===== config.mk =====
export PLATFORM = ihp-sg13g2
export DESIGN_NAME = cpld_andn_qual
export DESIGN_NICKNAME = d
export VERILOG_FILES = /design/src/rtl/cpld_andn_qual.sv
export SDC_FILE = /design/constraint.sdc
export NUM_CORES = 1
export LEC_CHECK = 0
export BUFFER_PORTS_ARGS = -buffer_cell sg13g2_buf_4
export CAP_MARGIN = 40
export CORE_AREA = 35 35 98 101
export CTS_CLUSTER_SIZE = 5
export DETAILED_ROUTE_END_ITERATION = 7
export DIE_AREA = 0 0 133 136
export PLACE_DENSITY = 0.43
export SLEW_MARGIN = 40
export SYNTH_ARGS = -nofsm -noshare
export SYNTH_HDL_FRONTEND = slang
export SYNTH_SLANG_ARGS = --single-unit

===== constraint.sdc =====
create_clock -name CLK -period 0.8 [get_ports CLK]
set_input_delay 0.16 -clock CLK [delete_from_list [all_inputs] [get_ports CLK]]
set_output_delay 0.16 -clock CLK [all_outputs]
set_load 0.1 [all_outputs]

===== src/rtl/cpld_andn_qual.sv =====
// Wide AND gate with an optional debounce qualifier: Z0 is asserted only after
// HOLD consecutive enabled all-high samples. Z1 flags Z0 rising, Z2 is the raw AND.
module cpld_andn_qual #(
    parameter int WIDTH = 2,
    parameter int HOLD  = 4,
    parameter int MODE  = 1
) (
    input  logic             CLK,
    input  logic             CD,
    input  logic             CE,
    input  logic [WIDTH-1:0] A,
    output logic             Z0,
    output logic             Z1,
    output logic             Z2
);

    localparam int CNT_W = $clog2(HOLD + 1);
    localparam logic [CNT_W-1:0] HOLD_C = CNT_W'(HOLD);
    localparam logic [CNT_W-1:0] ONE_C  = CNT_W'(1);

    if (WIDTH < 2 || WIDTH > 16) begin : g_bad_width
        $error("cpld_andn_qual: WIDTH must be 2..16");
    end
    if (HOLD < 1 || HOLD > 255) begin : g_bad_hold
        $error("cpld_andn_qual: HOLD must be 1..255");
    end
    if (MODE < 0 || MODE > 1) begin : g_bad_mode
        $error("cpld_andn_qual: MODE must be 0 or 1");
    end

    typedef enum logic [1:0] {
        IDLE = 2'd0,
        QUAL = 2'd1,
        ON   = 2'd2
    } state_t;

    state_t           state_p0;
    state_t           state_nxt;
    logic [CNT_W-1:0] cnt_p0;
    logic [CNT_W-1:0] cnt_nxt;
    logic [CNT_W-1:0] cnt_inc;
    logic             and_all;
    logic             z0_nxt;

    assign and_all = &A;
    assign cnt_inc = cnt_p0 + ONE_C;

    always_comb begin
        state_nxt = state_p0;
        cnt_nxt   = cnt_p0;
        z0_nxt    = Z0;
        if (CE) begin
            if (MODE == 0) begin
                state_nxt = IDLE;
                cnt_nxt   = '0;
                z0_nxt    = and_all;
            end else begin
                case (state_p0)
                    IDLE: begin
                        if (and_all) begin
                            cnt_nxt   = ONE_C;
                            state_nxt = (HOLD == 1) ? ON : QUAL;
                        end else begin
                            cnt_nxt   = '0;
                        end
                    end
                    QUAL: begin
                        // Any low sample throws away the partial run.
                        if (and_all) begin
                            cnt_nxt = cnt_inc;
                            if (cnt_inc == HOLD_C) begin
                                state_nxt = ON;
                            end
                        end else begin
                            state_nxt = IDLE;
                            cnt_nxt   = '0;
                        end
                    end
                    ON: begin
                        if (and_all) begin
                            cnt_nxt   = HOLD_C;
                        end else begin
                            state_nxt = IDLE;
                            cnt_nxt   = '0;
                        end
                    end
                    default: begin
                        state_nxt = IDLE;
                        cnt_nxt   = '0;
                    end
                endcase
                z0_nxt = (state_nxt == ON);
            end
        end
    end

    // Z1 updates on every edge so a pulse always ends after one clock, even with CE low.
    always_ff @(posedge CLK or posedge CD) begin
        if (CD) begin
            state_p0 <= IDLE;
            cnt_p0   <= '0;
            Z0       <= 1'b0;
            Z1       <= 1'b0;
            Z2       <= 1'b0;
        end else begin
            state_p0 <= state_nxt;
            cnt_p0   <= cnt_nxt;
            Z0       <= z0_nxt;
            Z1       <= z0_nxt & ~Z0;
            if (CE) begin
                Z2 <= and_all;
            end
        end
    end

endmodule


* Yosys cells after proc, flatten, opt, wreduce, memory -nomap -nowiden *
Index checks and enable logic that the tools add are counted.

word-level totals
  word-level logic and storage cells = 25
  output and inout port bits = 3
  input port bits = 5
  register bits = 8

operators by class
  $add $sub $neg = 1
  multiplexer cells = 11
  bitwise logic cells = 2
  equality and inequality tests = 4
  reductions and logical operators = 2

operators with widths
  operator               number
  $mux W2                5
  $pmux W3 S3            1
  $mux W3                2
  $pmux W2 S3            1
  $eq A2 B2 Y1 const B   2
  $add A3 B1 Y3 const B  1
  $eq A3 B3 Y1 const B   1
  $eq A2 B1 Y1 const B   1
  $logic_not A2 Y1       1
  $mux W1                2
  $reduce_and A2 Y1      1
  $and A1 B1 Y1          1
  $not A1 Y1             1

* Depth between registers and ports, before layout *
Gate-level depths: netlist (run 1).

  depth in word-level cells = 9
  mapped depth = 4
  depth with buffers taken out = 3

* Worst setup path after synthesis (run 1) *
OpenSTA, ideal clock, no wires.

  path kind = register to register
  start = reg Z0
  end = reg Z0
  path buffers = 0
  data required time = 0.683 ns
  period minus slack after synthesis = 0.805 ns
  library setup time = 0.117 ns
  setup slack = -0.005 ns
  stages on the path, launching flop included = 3
  arrival = 0.688 ns
  path through = dfrbpq_1 -> nor2b_1 -> a21o_1

on the way
  cells in the longest elaborated chain, start to end = 1

ends and longest elaborated chain
  element                 RTL line  RTL
  start, declared         12        output logic Z0,
  start signal, assigned  108       Z0 <= z0_nxt;
  $mux W1                 52        if (CE) begin
  via z0_nxt              43        logic z0_nxt;

The timed path passes the listed nets, and every way through them passes these cells.
A chain may end at the register's enable or synchronous reset.

* Worst setup path in the final report (run 1) *
  start = reg state_p0[0]
  end = reg cnt_p0[2]

on the way
  cells in the longest elaborated chain, start to end = 2
  elaborated cells between the ends (all ways) = 4
  classes of those cells = 2 x eq/ne; 1 x mux; 1 x reduce/logical

ends and longest elaborated chain
  element                                     RTL line  RTL
  start, declared                             37        state_t state_p0;
  start signal, assigned                      106       state_p0 <= state_nxt;
  $eq A2 B2 Y1, or another cell as far along  58        case (state_p0)
  $pmux W3 S3 *                               58
  end signal, assigned                        107       cnt_p0 <= cnt_nxt;
  end, declared                               39        logic [CNT_W-1:0] cnt_p0;

Every way passes the cells marked *; elsewhere a longest branch is shown, timed or not.

==> results by stage, run 1 <==
Outcome:
- The flow ran to the end, and the final reports show no timing, DRC or antenna violations.

Timing:
- For this run, the top clock speed supported by timing is approximately 1.3 GHz.
- The number of pins with negative max-slew slack in the final report is 0.
- Setup repair after global routing left no endpoint under its margin.
- The final cycle utilization of the critical path is approximately 93%.
- The minimum clock period after layout is ~0.75 ns.
- The transition time at the pin with the least slew margin is 0.230 ns.
- The final-layout worst hold slack is 0.176 ns.
- The final number of setup-violating endpoints is 0.
- The final count of hold timing violations was 0.
- The headroom to the max-slew limit is 90.8%.
- The final-layout setup total negative slack is 0 ns.
- The number of max-fanout violations in the final report was 0.
- Clock skew on the completed layout was measured at about 0.0019 ns.
- The slack of the critical path is ~0.053 ns.

Die:
- Once the floorplan was initialized, standard cells occupied 20.3% of the core.
- The flow inserted 0 tap cells.
- In this run the core area contains 16 standard-cell rows.
- The die area is about 18,000 sq um.
- From left edge to right edge, the die measures 133 microns.
- The die height is 136 microns.
- After floorplanning, the core was sized to cover around 3800 sq um.
- Pin placement for this block handled 8 I/O pins.

Synthesis:
- The post-synthesis area per instance is 16.1 sq um.
- By area, the combinational part of the netlist is dominated by simple AND/OR/NAND/NOR gates.
- The share of the Yosys chip area taken by registers is 50.8%.
- The number of standard cells after synthesis is 48.
- Sorting the synthesized cells by area gives the leading types as dfrbpq_1, o21ai_1, nand2_1.
- The net count after synthesis is 53.
- The synthesized netlist devotes 10.4% of its cell area to compound gates.
- The xor and xnor fraction of the mapped netlist area is 0%.
- Summed over its instances, the top area cell type makes up 50.8% of the synthesized netlist area.
- The multiplexer area fraction after synthesis is 0%.
- The number of warnings issued by yosys is 1.
- In this run the cell area of the synthesized design comes to 771 sq um.
- The basic-gate share of the synthesized area counting and, or, nand and nor cells is 31.5%.
- The largest area contributor in the synthesized netlist is dfrbpq_1.
- The number of flip-flops and latches in the synthesized netlist is 8.
- The post-synthesis cell type count is 19.

Clock tree:
- At the later pin of the worst-skew pair, clock insertion delay measures 0.15 ns.
- The total number of H-tree levels is 1.
- The tree is rooted in a buf_2.
- The clock tree from TritonCTS is done.
- The total clock buffers created by CTS is 3.
- The CTS clock-pin slew for the worst setup and hold paths is 0.05 ns.
- The number of clock sinks seen by CTS is 8.
- The number of buffers on the longest clock path is 2.

Drt:
- For this block, the routed nets add up to 1410 microns of wire.
- The final route contains 359 vias.
- The initial detailed-routing violation count is 2.
- In the detailed route, the total length drawn on Metal3 is 543 microns.
- In the final routing, the length of wire on Metal2 measures 868 microns.
- The count of TritonRoute iterations in the first routing pass is 3.
- The amount of wire on Metal4 after detailed routing is 0 microns.
- The average detailed-routed wire length per instance is roughly 21 microns.
- The DRC violation count after routing is 0.
- The antenna violation net count after detailed routing is 0.
- The via density per instance is 5.44.

Worst setup path:
- The most critical setup path has its endpoint at cnt_p0[2].
- The cell count of the worst reg-to-reg path is 4.
- STA puts the critical path data required time at 0.84 ns.
- The largest stage delay on the critical path is 0.23 ns.
- The critical path is of the flop to flop type.
- The endpoint identified for the worst register-to-register timing path is cnt_p0[2].
- The nature of the critical path endpoint is a flop.
- The family with the most delay on the worst path is simple AND/OR/NAND/NOR gates.
- The critical path crosses 4 cells after its start point.
- The critical path buffer and inverter count is 1.
- The critical path goes through buf_2 -> nand2b_1 -> nor3_1 -> or4_1.
- Data arrives at the worst endpoint at 0.78 ns.
- Along the worst path, the maximum fanout reaches 5.
- The minimum setup slack among reg-to-reg paths is 0.05 ns.
- The startpoint identified for the worst register-to-register timing path is state_p0[0].
- The worst setup path startpoint is state_p0[0].
- The library cell contributing the largest single delay on the critical path is dfrbpq_1.
- STA classifies the critical path startpoint as a flop.

Layout:
- The filler cells instantiated in the layout total 273.
- The net count of the finished layout is 72.
- The growth of design area from synthesis to finish is 23.1%.
- The repair_antennas step left the layout with diodes totalling 0.
- The post-route netlist has 22.7% of its cells at a drive strength greater than 1.
- In the layout the commonest cells are dfrbpq_1, buf_4, inv_1, buf_2, buf_1.
- The final cell count without fillers is 66.

Min path:
- The class of the tightest hold or removal check is input port to flop.
- In this run the most critical hold path is launched from CE.

Global route:
- Entering global routing, the biggest net connects 9 pins.
- The total global routing overflow is 0.
- The number of global-route vias before repair is 416.
- The number of antenna violations at the first check in global routing is 0.
- The global routing usage summed across all routing layers is 1.24%.
- The first global-routing pass estimated 2430 microns of wire.

Placement:
- In this run the tool buffered the top-level ports with 7 buffer cells.
- Timing analysis after detailed placement gives a worst setup slack of 0.0590 ns.
- Routability-driven placement finished with a final weighted congestion of 0.453.
- The cell count after placement is between 60 and 70.
- The half-perimeter wire length of the detailed placement result is 1170 microns.

Power:
- Summed over all cells, the static leakage comes to 181 nW.
- The total chip power is around 0.80 mW.
- Dividing total power by cell area gives a power density of 848 nW/um^2.
- The largest voltage drop on the vdd net is 2.86 mV.

Flow run:
- Across the run, the number of max-cap violations was 0.
==> area by class of cell <==
class,instances,area (sq um),area share [%]
clock buffers,4,34.5,3.63
inverters,6,32.7,3.44
multi-input cells,33,323,34.0
flip-flops and latches,8,394,41.5
repair buffers,15,165,17.4
==> state kept, by name, summed over array words and instances (netlist names) <==
signal / cells
Z1: 1
cnt_p0: 3
Z2: 1
Z0: 1
state_p0: 2
==> how the worst min path moves through the flow <==
stage / slack (ns) / to / cells past startpoint
CTS: 0.17 / cnt_p0[0] / 2
finish: 0.18 / cnt_p0[0] / 2
floorplan: 0.30 / cnt_p0[0] / 2
global placement: 0.29 / Z2 / 2
detailed placement: 0.29 / Z2 / 2
global route: 0.18 / cnt_p0[0] / 2
==> through the flow <==
stage / util [%] / instance area, sq um
final: 25.0 / 949
after global routing: 25.0 / 949
after CTS: 24.9 / 947
after detailed placement: 24.0 / 913
after global placement: 24.0 / 913
after floorplan: - / 773
==> per-layer routing <==
layer / part of all wire, % / global-route usage, %
Metal3: 38 / 2.01
Metal5: 0 / 0
Metal4: 0 / 0
Metal2: 61 / 3.07
==> repair_timing <==
action / 4_1_cts / 5_1_grt
endpoints found under the hold margin: 0 / 0
setup buffers: 0 / 0
hold buffers: 0 / 0
endpoints found under the setup margin: 0 / 2
gates resized for setup: 0 / 1
==> cell usage after synthesis <==
cell type and n:
nand4_1 1, nor3_1 1, and4_1 1, o21ai_1 5
nand3_1 3, nand2b_1 2, nand2_1 5, a21oi_1 1
nor2_1 2, or4_1 2, buf_8 1, and2_1 2
nand3b_1 1, dfrbpq_1 8, inv_1 6, a21o_1 2
or2_1 1, nor3_2 1, nor2b_1 3
==> power breakdown <==
group	switching, mW	internal, mW
Clock	0.0821	0.0880
Sequential	0.00616	0.554
Combinational	0.0446	0.0295
Total	0.133	0.671
==> cells by family (layout without fill, tap and decap cells) <==
group                  Yosys count  after routing
AOI/OAI and AO/OA                8              8
buffers and inverters            7             25
DFF                              8              8
and+or+nand+nor                 25             25
No activity file was read; power rests on OpenSTA's default activity.
==> inputs of run 2 (changes only) <==
--- a/config.mk
+++ b/config.mk
@@ -12,7 +12,9 @@
 export DETAILED_ROUTE_END_ITERATION = 7
 export DIE_AREA = 0 0 133 136
 export PLACE_DENSITY = 0.43
+export REMOVE_ABC_BUFFERS = 1
 export SLEW_MARGIN = 40
 export SYNTH_ARGS = -nofsm -noshare
 export SYNTH_HDL_FRONTEND = slang
 export SYNTH_SLANG_ARGS = --single-unit
+export TNS_END_PERCENT = 20
==> results by stage, run 2 (synthesized netlist as in run 1, its figures left out) <==
Outcome:
- The run finished with clean final reports.

Global route:
- The global routing usage summed across all routing layers is 1.19%.
- The first-pass GRT wire length is 2220 microns.
- The number of antenna violations at the first check in global routing is 0.
- The pin count of the biggest net entering global routing is 9.
- After global routing the overflow that remains totals 0.
- The number of global-route vias before repair was 375.

Power:
- Power spread over the standard cell area amounts to approximately 840 nW/um^2.
- The leakage power of the design is 182 nW.
- The total chip power is 0.792 mW.
- Across the VDD grid, the largest voltage drop is ~3.5 mV.

Worst setup path:
- The worst setup path is of the flop to flop kind.
- STA classifies the critical path startpoint as a flop.
- STA puts the critical path data required time at around 0.84 ns.
- The most critical setup path has its startpoint at cnt_p0[2].
- The worst setup path is captured at a flop.
- The startpoint identified for the worst register-to-register timing path is cnt_p0[2].
- The largest single stage delay on the critical path is 0.19 ns.
- The critical path goes through nand3b_1 -> buf_2 -> nor3_2 -> or4_1.
- At the worst endpoint, the arrival time is between 0.7 and 0.8 ns.
- Of all nets on the critical path, the largest fanout is 3.
- The cell count of the worst reg-to-reg path is 4.
- Among all stages on the critical path, the largest delay is contributed by dfrbpq_2.

Layout:
- For this run, the share of the core covered by cells in the final layout is 24.8%.
- Leaving out fill and tap cells, the most frequent cell in the layout is buf_4.
- cnt_p0 holds more flip-flops than any other register.
- The growth of design area from synthesis to finish is 22.1%.
- The library cells used most frequently in the layout, excluding fill and tap cells, are buf_4, inv_1.
- After routing the design area is about 940 sq um.
- The net count of the finished layout is 71.
- In the final layout, the share of cells above drive strength 1 is 25.0%.
- The largest registers in the layout are cnt_p0 (3), state_p0 (2).
- The number of flip-flops in the largest register is 3.
- The diode insertion count for antenna repair is 0.

Drt:
- The via density per instance is 5.22.
- The initial detailed-routing violation count is 12.
- The wire length after detailed routing is 1410 microns.
- The antenna violation net count after detailed routing is 0.
- The number of vias in the routed layout is between 300 and 400.
- The count of TritonRoute iterations in the first routing pass is 2.
- The average detailed-routed wire length per instance is around 22 microns.
- For this run, design rule violations remaining after detail routing come to 0.

Die:
- From bottom edge to top edge, the die measures around 140 microns.
- The I/O pin total is 8.
- Measured along the x axis, the die boundary spans around 130 microns.
- The die covers 18,100 sq um.
- The effective utilization at floorplan is approximately a fifth.
- The initialized floorplan defines 16 standard-cell rows.
- Tap insertion was completed with 0 tapcells.
- In this run the standard cell core region covers 3800 sq um.

Flow run:
- Across the run, the number of max-cap violations was 0.

Timing:
- The upper clock frequency limit is 1.34 GHz.
- In this run the tightest slew margin relative to its limit is between 90% and 100%.
- The final-layout worst hold slack is 0.183 ns.
- The final number of setup-violating endpoints is 0.
- The final cycle utilization of the critical path is 93.3%.
- In the final timing run, aggregate negative setup slack is 0 ns.
- The minimum clock period after layout is 0.746 ns.
- The final worst clock skew is 0.000833 ns.
- The number of pins with negative max-slew slack in the final report is 0.
- The number of max-fanout violations in the final report is 0.
- The final count of hold timing violations is 0.
- Setup repair after global routing could not meet its margin everywhere.
- The transition time at the pin with the least slew margin is 0.227 ns.

Placement:
- The weighted congestion reported at the end of routability-driven placement is about 0.47.
- The half-perimeter wire length of the detailed placement result is 1190 microns.
- The area after detailed placement is 907 sq um.
- During placement, the flow inserted port buffers numbering 7.

Clock tree:
- The clock drives 8 sinks.
- CTS built an H-tree with a depth of 1.
- At the later pin of the worst-skew pair, clock insertion delay measures 0.15 ns.
- The clock tree from TritonCTS is done.
- The buffer cell driving the clock tree root is buf_2.
- The CTS clock-pin slew for the worst setup and hold paths is ~0.050 ns.
- No sink is reached through more buffers than the 2 on the longest clock path.
- Buffers added to address setup during post-CTS repair amount to 0.
- The total clock buffers created by CTS is 3.

Min path:
- The class of the tightest hold or removal check is input port to flop.
- The number of cells traversed by the worst hold path is 2.
- The worst hold path begins at CE.
[run 2: path summary, 6_finish.rpt]
| path | to | slack [ns] |
|---|---|---|
| max reg2reg | cnt_p0[2] | 0.05 |
| min | cnt_p0[0] | 0.18 |
| max | cnt_p0[2] | 0.05 |
| max in group asynchronous | cnt_p0[0] | 0.38 |
| min reg2reg | Z2 | 0.30 |
| min in group asynchronous | cnt_p0[2] | 0.40 |
[run 2: power breakdown]
part / switching (mW) / internal [mW]
clock network: 0.0819 / 0.0740
logic: 0.0448 / 0.0295
registers: 0.00575 / 0.556
[run 2: through the flow]
step	setup WS, ns	std cells
6_report	0.0536	64
3_5_place_dp	0.0516	61
3_3_place_gp	0.0421	61
4_1_cts	0.0343	64
2_1_floorplan	-0.00509	47
5_1_grt	-0.00103	64
[run 2: metal layers]
layer / vias up / track usage [%] / routed length, microns
Metal5: - / 0 / 0
Metal4: 0 / 0 / 0
Metal3: 0 / 2.40 / 702
Metal2: 133 / 2.33 / 705
Metal1: 201 / - / -
[run 2: repair_timing]
item | in CTS | in global routing
resized for setup | 0 | 4
hold buffers | 0 | 0
endpoints found under the setup margin | 0 | 2
[run 2: worst max-delay path: cells and delay by family (launching register included)]
kind / cells / cell delay [ns]
buf+inv: 1 / 0.11
flops: 1 / 0.19
simple gates: 3 / 0.32
[run 2: layout make-up]
cell class / count / area [sq um]
sequential: 8 / 397
clock buffer: 3 / 27.2
inverter: 6 / 32.7
fill: 272 / 2860
timing repair buffer: 14 / 161
multi-input combinational: 33 / 323
==> inputs of run 3 (changes only) <==
--- a/config.mk
+++ b/config.mk
@@ -7,11 +7,13 @@
 export LEC_CHECK = 0
 export BUFFER_PORTS_ARGS = -buffer_cell sg13g2_buf_4
 export CAP_MARGIN = 40
+export CELL_PAD_IN_SITES_DETAIL_PLACEMENT = 1
+export CELL_PAD_IN_SITES_GLOBAL_PLACEMENT = 1
 export CORE_AREA = 35 35 98 101
 export CTS_CLUSTER_SIZE = 5
 export DETAILED_ROUTE_END_ITERATION = 7
 export DIE_AREA = 0 0 133 136
-export PLACE_DENSITY = 0.43
+export PLACE_DENSITY = 0.5
 export REMOVE_ABC_BUFFERS = 1
 export SLEW_MARGIN = 40
 export SYNTH_ARGS = -nofsm -noshare
==> results by stage, run 3 (synthesized netlist as in run 1, its figures left out) <==
Worst setup path:
- The library cell contributing the largest single delay on the critical path is dfrbpq_1.
- In this design, the stage delay of the slowest critical-path cell is approximately 0.21 ns.
- The data arrival time of the critical path is roughly 0.8 ns.
- The nature of the critical path endpoint is a flop.
- The required time at the endpoint of the critical path is 0.84 ns.
- For the worst flop-to-flop path, the logic depth is 3.
- The startpoint kind of the worst setup timing path is a flop.
- The critical path contains buffers and inverters numbering 0 combined.
- The signal on the critical path passes through nand2b_1 -> o21ai_1 -> a21o_1.
- In this run the register-to-register setup slack is 0.04 ns.
- In this run the worst path has a maximum fanout of 5.
- The setup path with the least slack is of type flop to flop.
- The endpoint identified for the worst register-to-register timing path is Z0.
- The launching point of the worst reg2reg path is state_p0[1].
- Among cell families on the critical path, the largest total delay comes from compound AO/OA/AOI/OAI gates.

Global route:
- The pin count of the biggest net entering global routing is 9.
- The number of global-route vias before repair is 447.
- The first-pass GRT wire length is between 2000 and 3000 microns.
- The global routing usage summed across all routing layers is 1.41%.
- After global routing the overflow that remains totals 0.
- The number of antenna violations at the first check in global routing is 0.

Layout:
- Measured on the finished design, the core utilization comes to 25.1%.
- Leaving out fill and tap cells, the most frequent cells in the layout are buf_4, buf_1, inv_1.
- The diode insertion count for antenna repair is 0.
- The net count of the finished layout is 73.
- The number of flip-flops in the largest register is 3.
- The largest registers in the layout are cnt_p0 (3), state_p0 (2).
- The growth of design area from synthesis to finish is 23.8%.
- The register with the most flip-flops is cnt_p0.
- The share of layout cells above drive strength 1 is roughly 26%.
- Once layout is done, the placed cells without fillers occupy 954 sq um.

Clock tree:
- The clock tree from TritonCTS is done.
- The number of clock sinks seen by CTS is 8.
- The total number of H-tree levels is 1.
- In this run the post-CTS setup repair buffer count came out at 0.
- The root buffer cell chosen for the clock tree is buf_2.
- After clock tree synthesis, the flow added hold-fix buffers numbering 0.
- After clock tree synthesis, the clock-pin slew on the worst setup and hold paths is 0.05 ns.
- The total clock buffers created by CTS is 3.
- The clock passes through at most 2 buffers.
- The number of gates given a new drive strength after cts is 0.
- The insertion delay of the later-clocked pin in the worst-skew pair is 0.16 ns.

Timing:
- The final cycle utilization of the critical path is between 90% and 100%.
- Setup repair after global routing could not meet its margin everywhere.
- Clock skew on the completed layout was measured at 0.00223 ns.
- The clock period could shrink to approximately 0.76 ns.
- The number of pins with negative max-slew slack in the final report is 0.
- The transition time at the pin with the least slew margin is about 0.22 ns.
- Across all hold checks on the routed design, the worst slack comes to 0.183 ns.
- The number of max-fanout violations in the final report is 0.
- The final-layout setup total negative slack is 0 ns.
- The final count of hold timing violations is 0.
- The upper clock frequency limit is about 1.3 GHz.
- The final number of setup-violating endpoints is 0.
- Setup slack closes at roughly 0.043 ns.
- The headroom to the max-slew limit is 91.1%.

Drt:
- Dividing the detail-routed via count by the number of cells gives 5.56.
- The number of vias in the routed layout is 367.
- The pre-antenna-repair detailed-routing pass consisted of 2 iterations.
- The DRC violation count after routing is 0.
- The initial detailed-routing violation count is 5.
- Summed over all layers, the routed wires come to roughly 1600 microns.
- Dividing the detail-routed wire length by the instance count gives 24.4 microns.
- The antenna violation net count after detailed routing is 0.

Placement:
- The worst slack at placement is 0.0203 ns.
- The weighted congestion reported at the end of routability-driven placement is approximately 0.46.
- The placed instances occupy a cell area of 916 sq um.
- Input and output buffers added on the ports amount to 7.
- The half-perimeter wire length of the detailed placement result is about 1300 microns.

Power:
- The total power per unit cell area is 841 nW/um^2.
- The leakage power of the design is around 170 nW.
- The largest voltage drop on the vdd net is 2.71 mV.

Outcome:
- The flow ran to the end, and the final reports show no timing, DRC or antenna violations.

Min path:
- Along the worst hold path, the cell count comes to 2.
- The worst hold path terminates at cnt_p0[0].
- In this run the most critical hold path is launched from CE.
- The worst hold path belongs to the class input port to flop.

Die:
- The die height is ~140 microns.
- After floorplanning, the core was divided into 16 placement rows.
- The tap cell count is 0.
- The total core area is about 3800 sq um.
- The initial utilization of the core area, before any placement, comes to 20.3%.
- The die area is 18,100 sq um.
- The horizontal die dimension is 133 microns.
- Pin placement for this block handled 8 I/O pins.

Flow run:
- The number of maximum-capacitance violations is 0.
==> run 3: worst max path at each step <==
stage | endpoint | slack [ns] | depth (start not counted) | from
5_1_grt | Z0 | -0.01 | 3 | state_p0[1]
6_report | Z0 | 0.04 | 3 | state_p0[1]
3_5_place_dp | cnt_p0[2] | 0.02 | 5 | CE
2_1_floorplan | Z0 | -0.005 | 2 | Z0
4_1_cts | cnt_p0[2] | 0.04 | 4 | cnt_p0[0]
3_3_place_gp | cnt_p0[2] | 0.01 | 5 | CE
==> run 3: power by group <==
part	internal [mW]	switching, mW
Sequential	0.556	0.00644
Clock	0.0742	0.0888
Combinational	0.0311	0.0459
Total	0.661	0.141
==> run 3: layout make-up <==
type	count	area, sq um
clock buffers	3	27.2
inverters	6	32.7
repair buffers	16	171
fillers	293	2850
flip-flops and latches	8	397
multi-input cells	33	327
==> run 3: through the flow <==
stage,cells,total power [mW]
finish,66,0.803
global route,66,0.838
CTS,66,0.811
detailed placement,63,0.645
global placement,63,0.645
floorplan,47,0.606
==> run 3: per-layer routing <==
| layer | vias up | track usage (%) | routed length (microns) |
|---|---|---|---|
| Metal5 | - | 0 | 0 |
| Metal4 | 0 | 0 | 0 |
| Metal3 | 0 | 2.62 | 772 |
| Metal2 | 162 | 3.04 | 836 |
| Metal1 | 205 | - | - |
==> run 3: worst register-to-register path, stage delays in order, from the launching register on <==
cell      delay, ns
dfrbpq_1       0.21
nand2b_1       0.14
o21ai_1        0.15
a21o_1         0.13
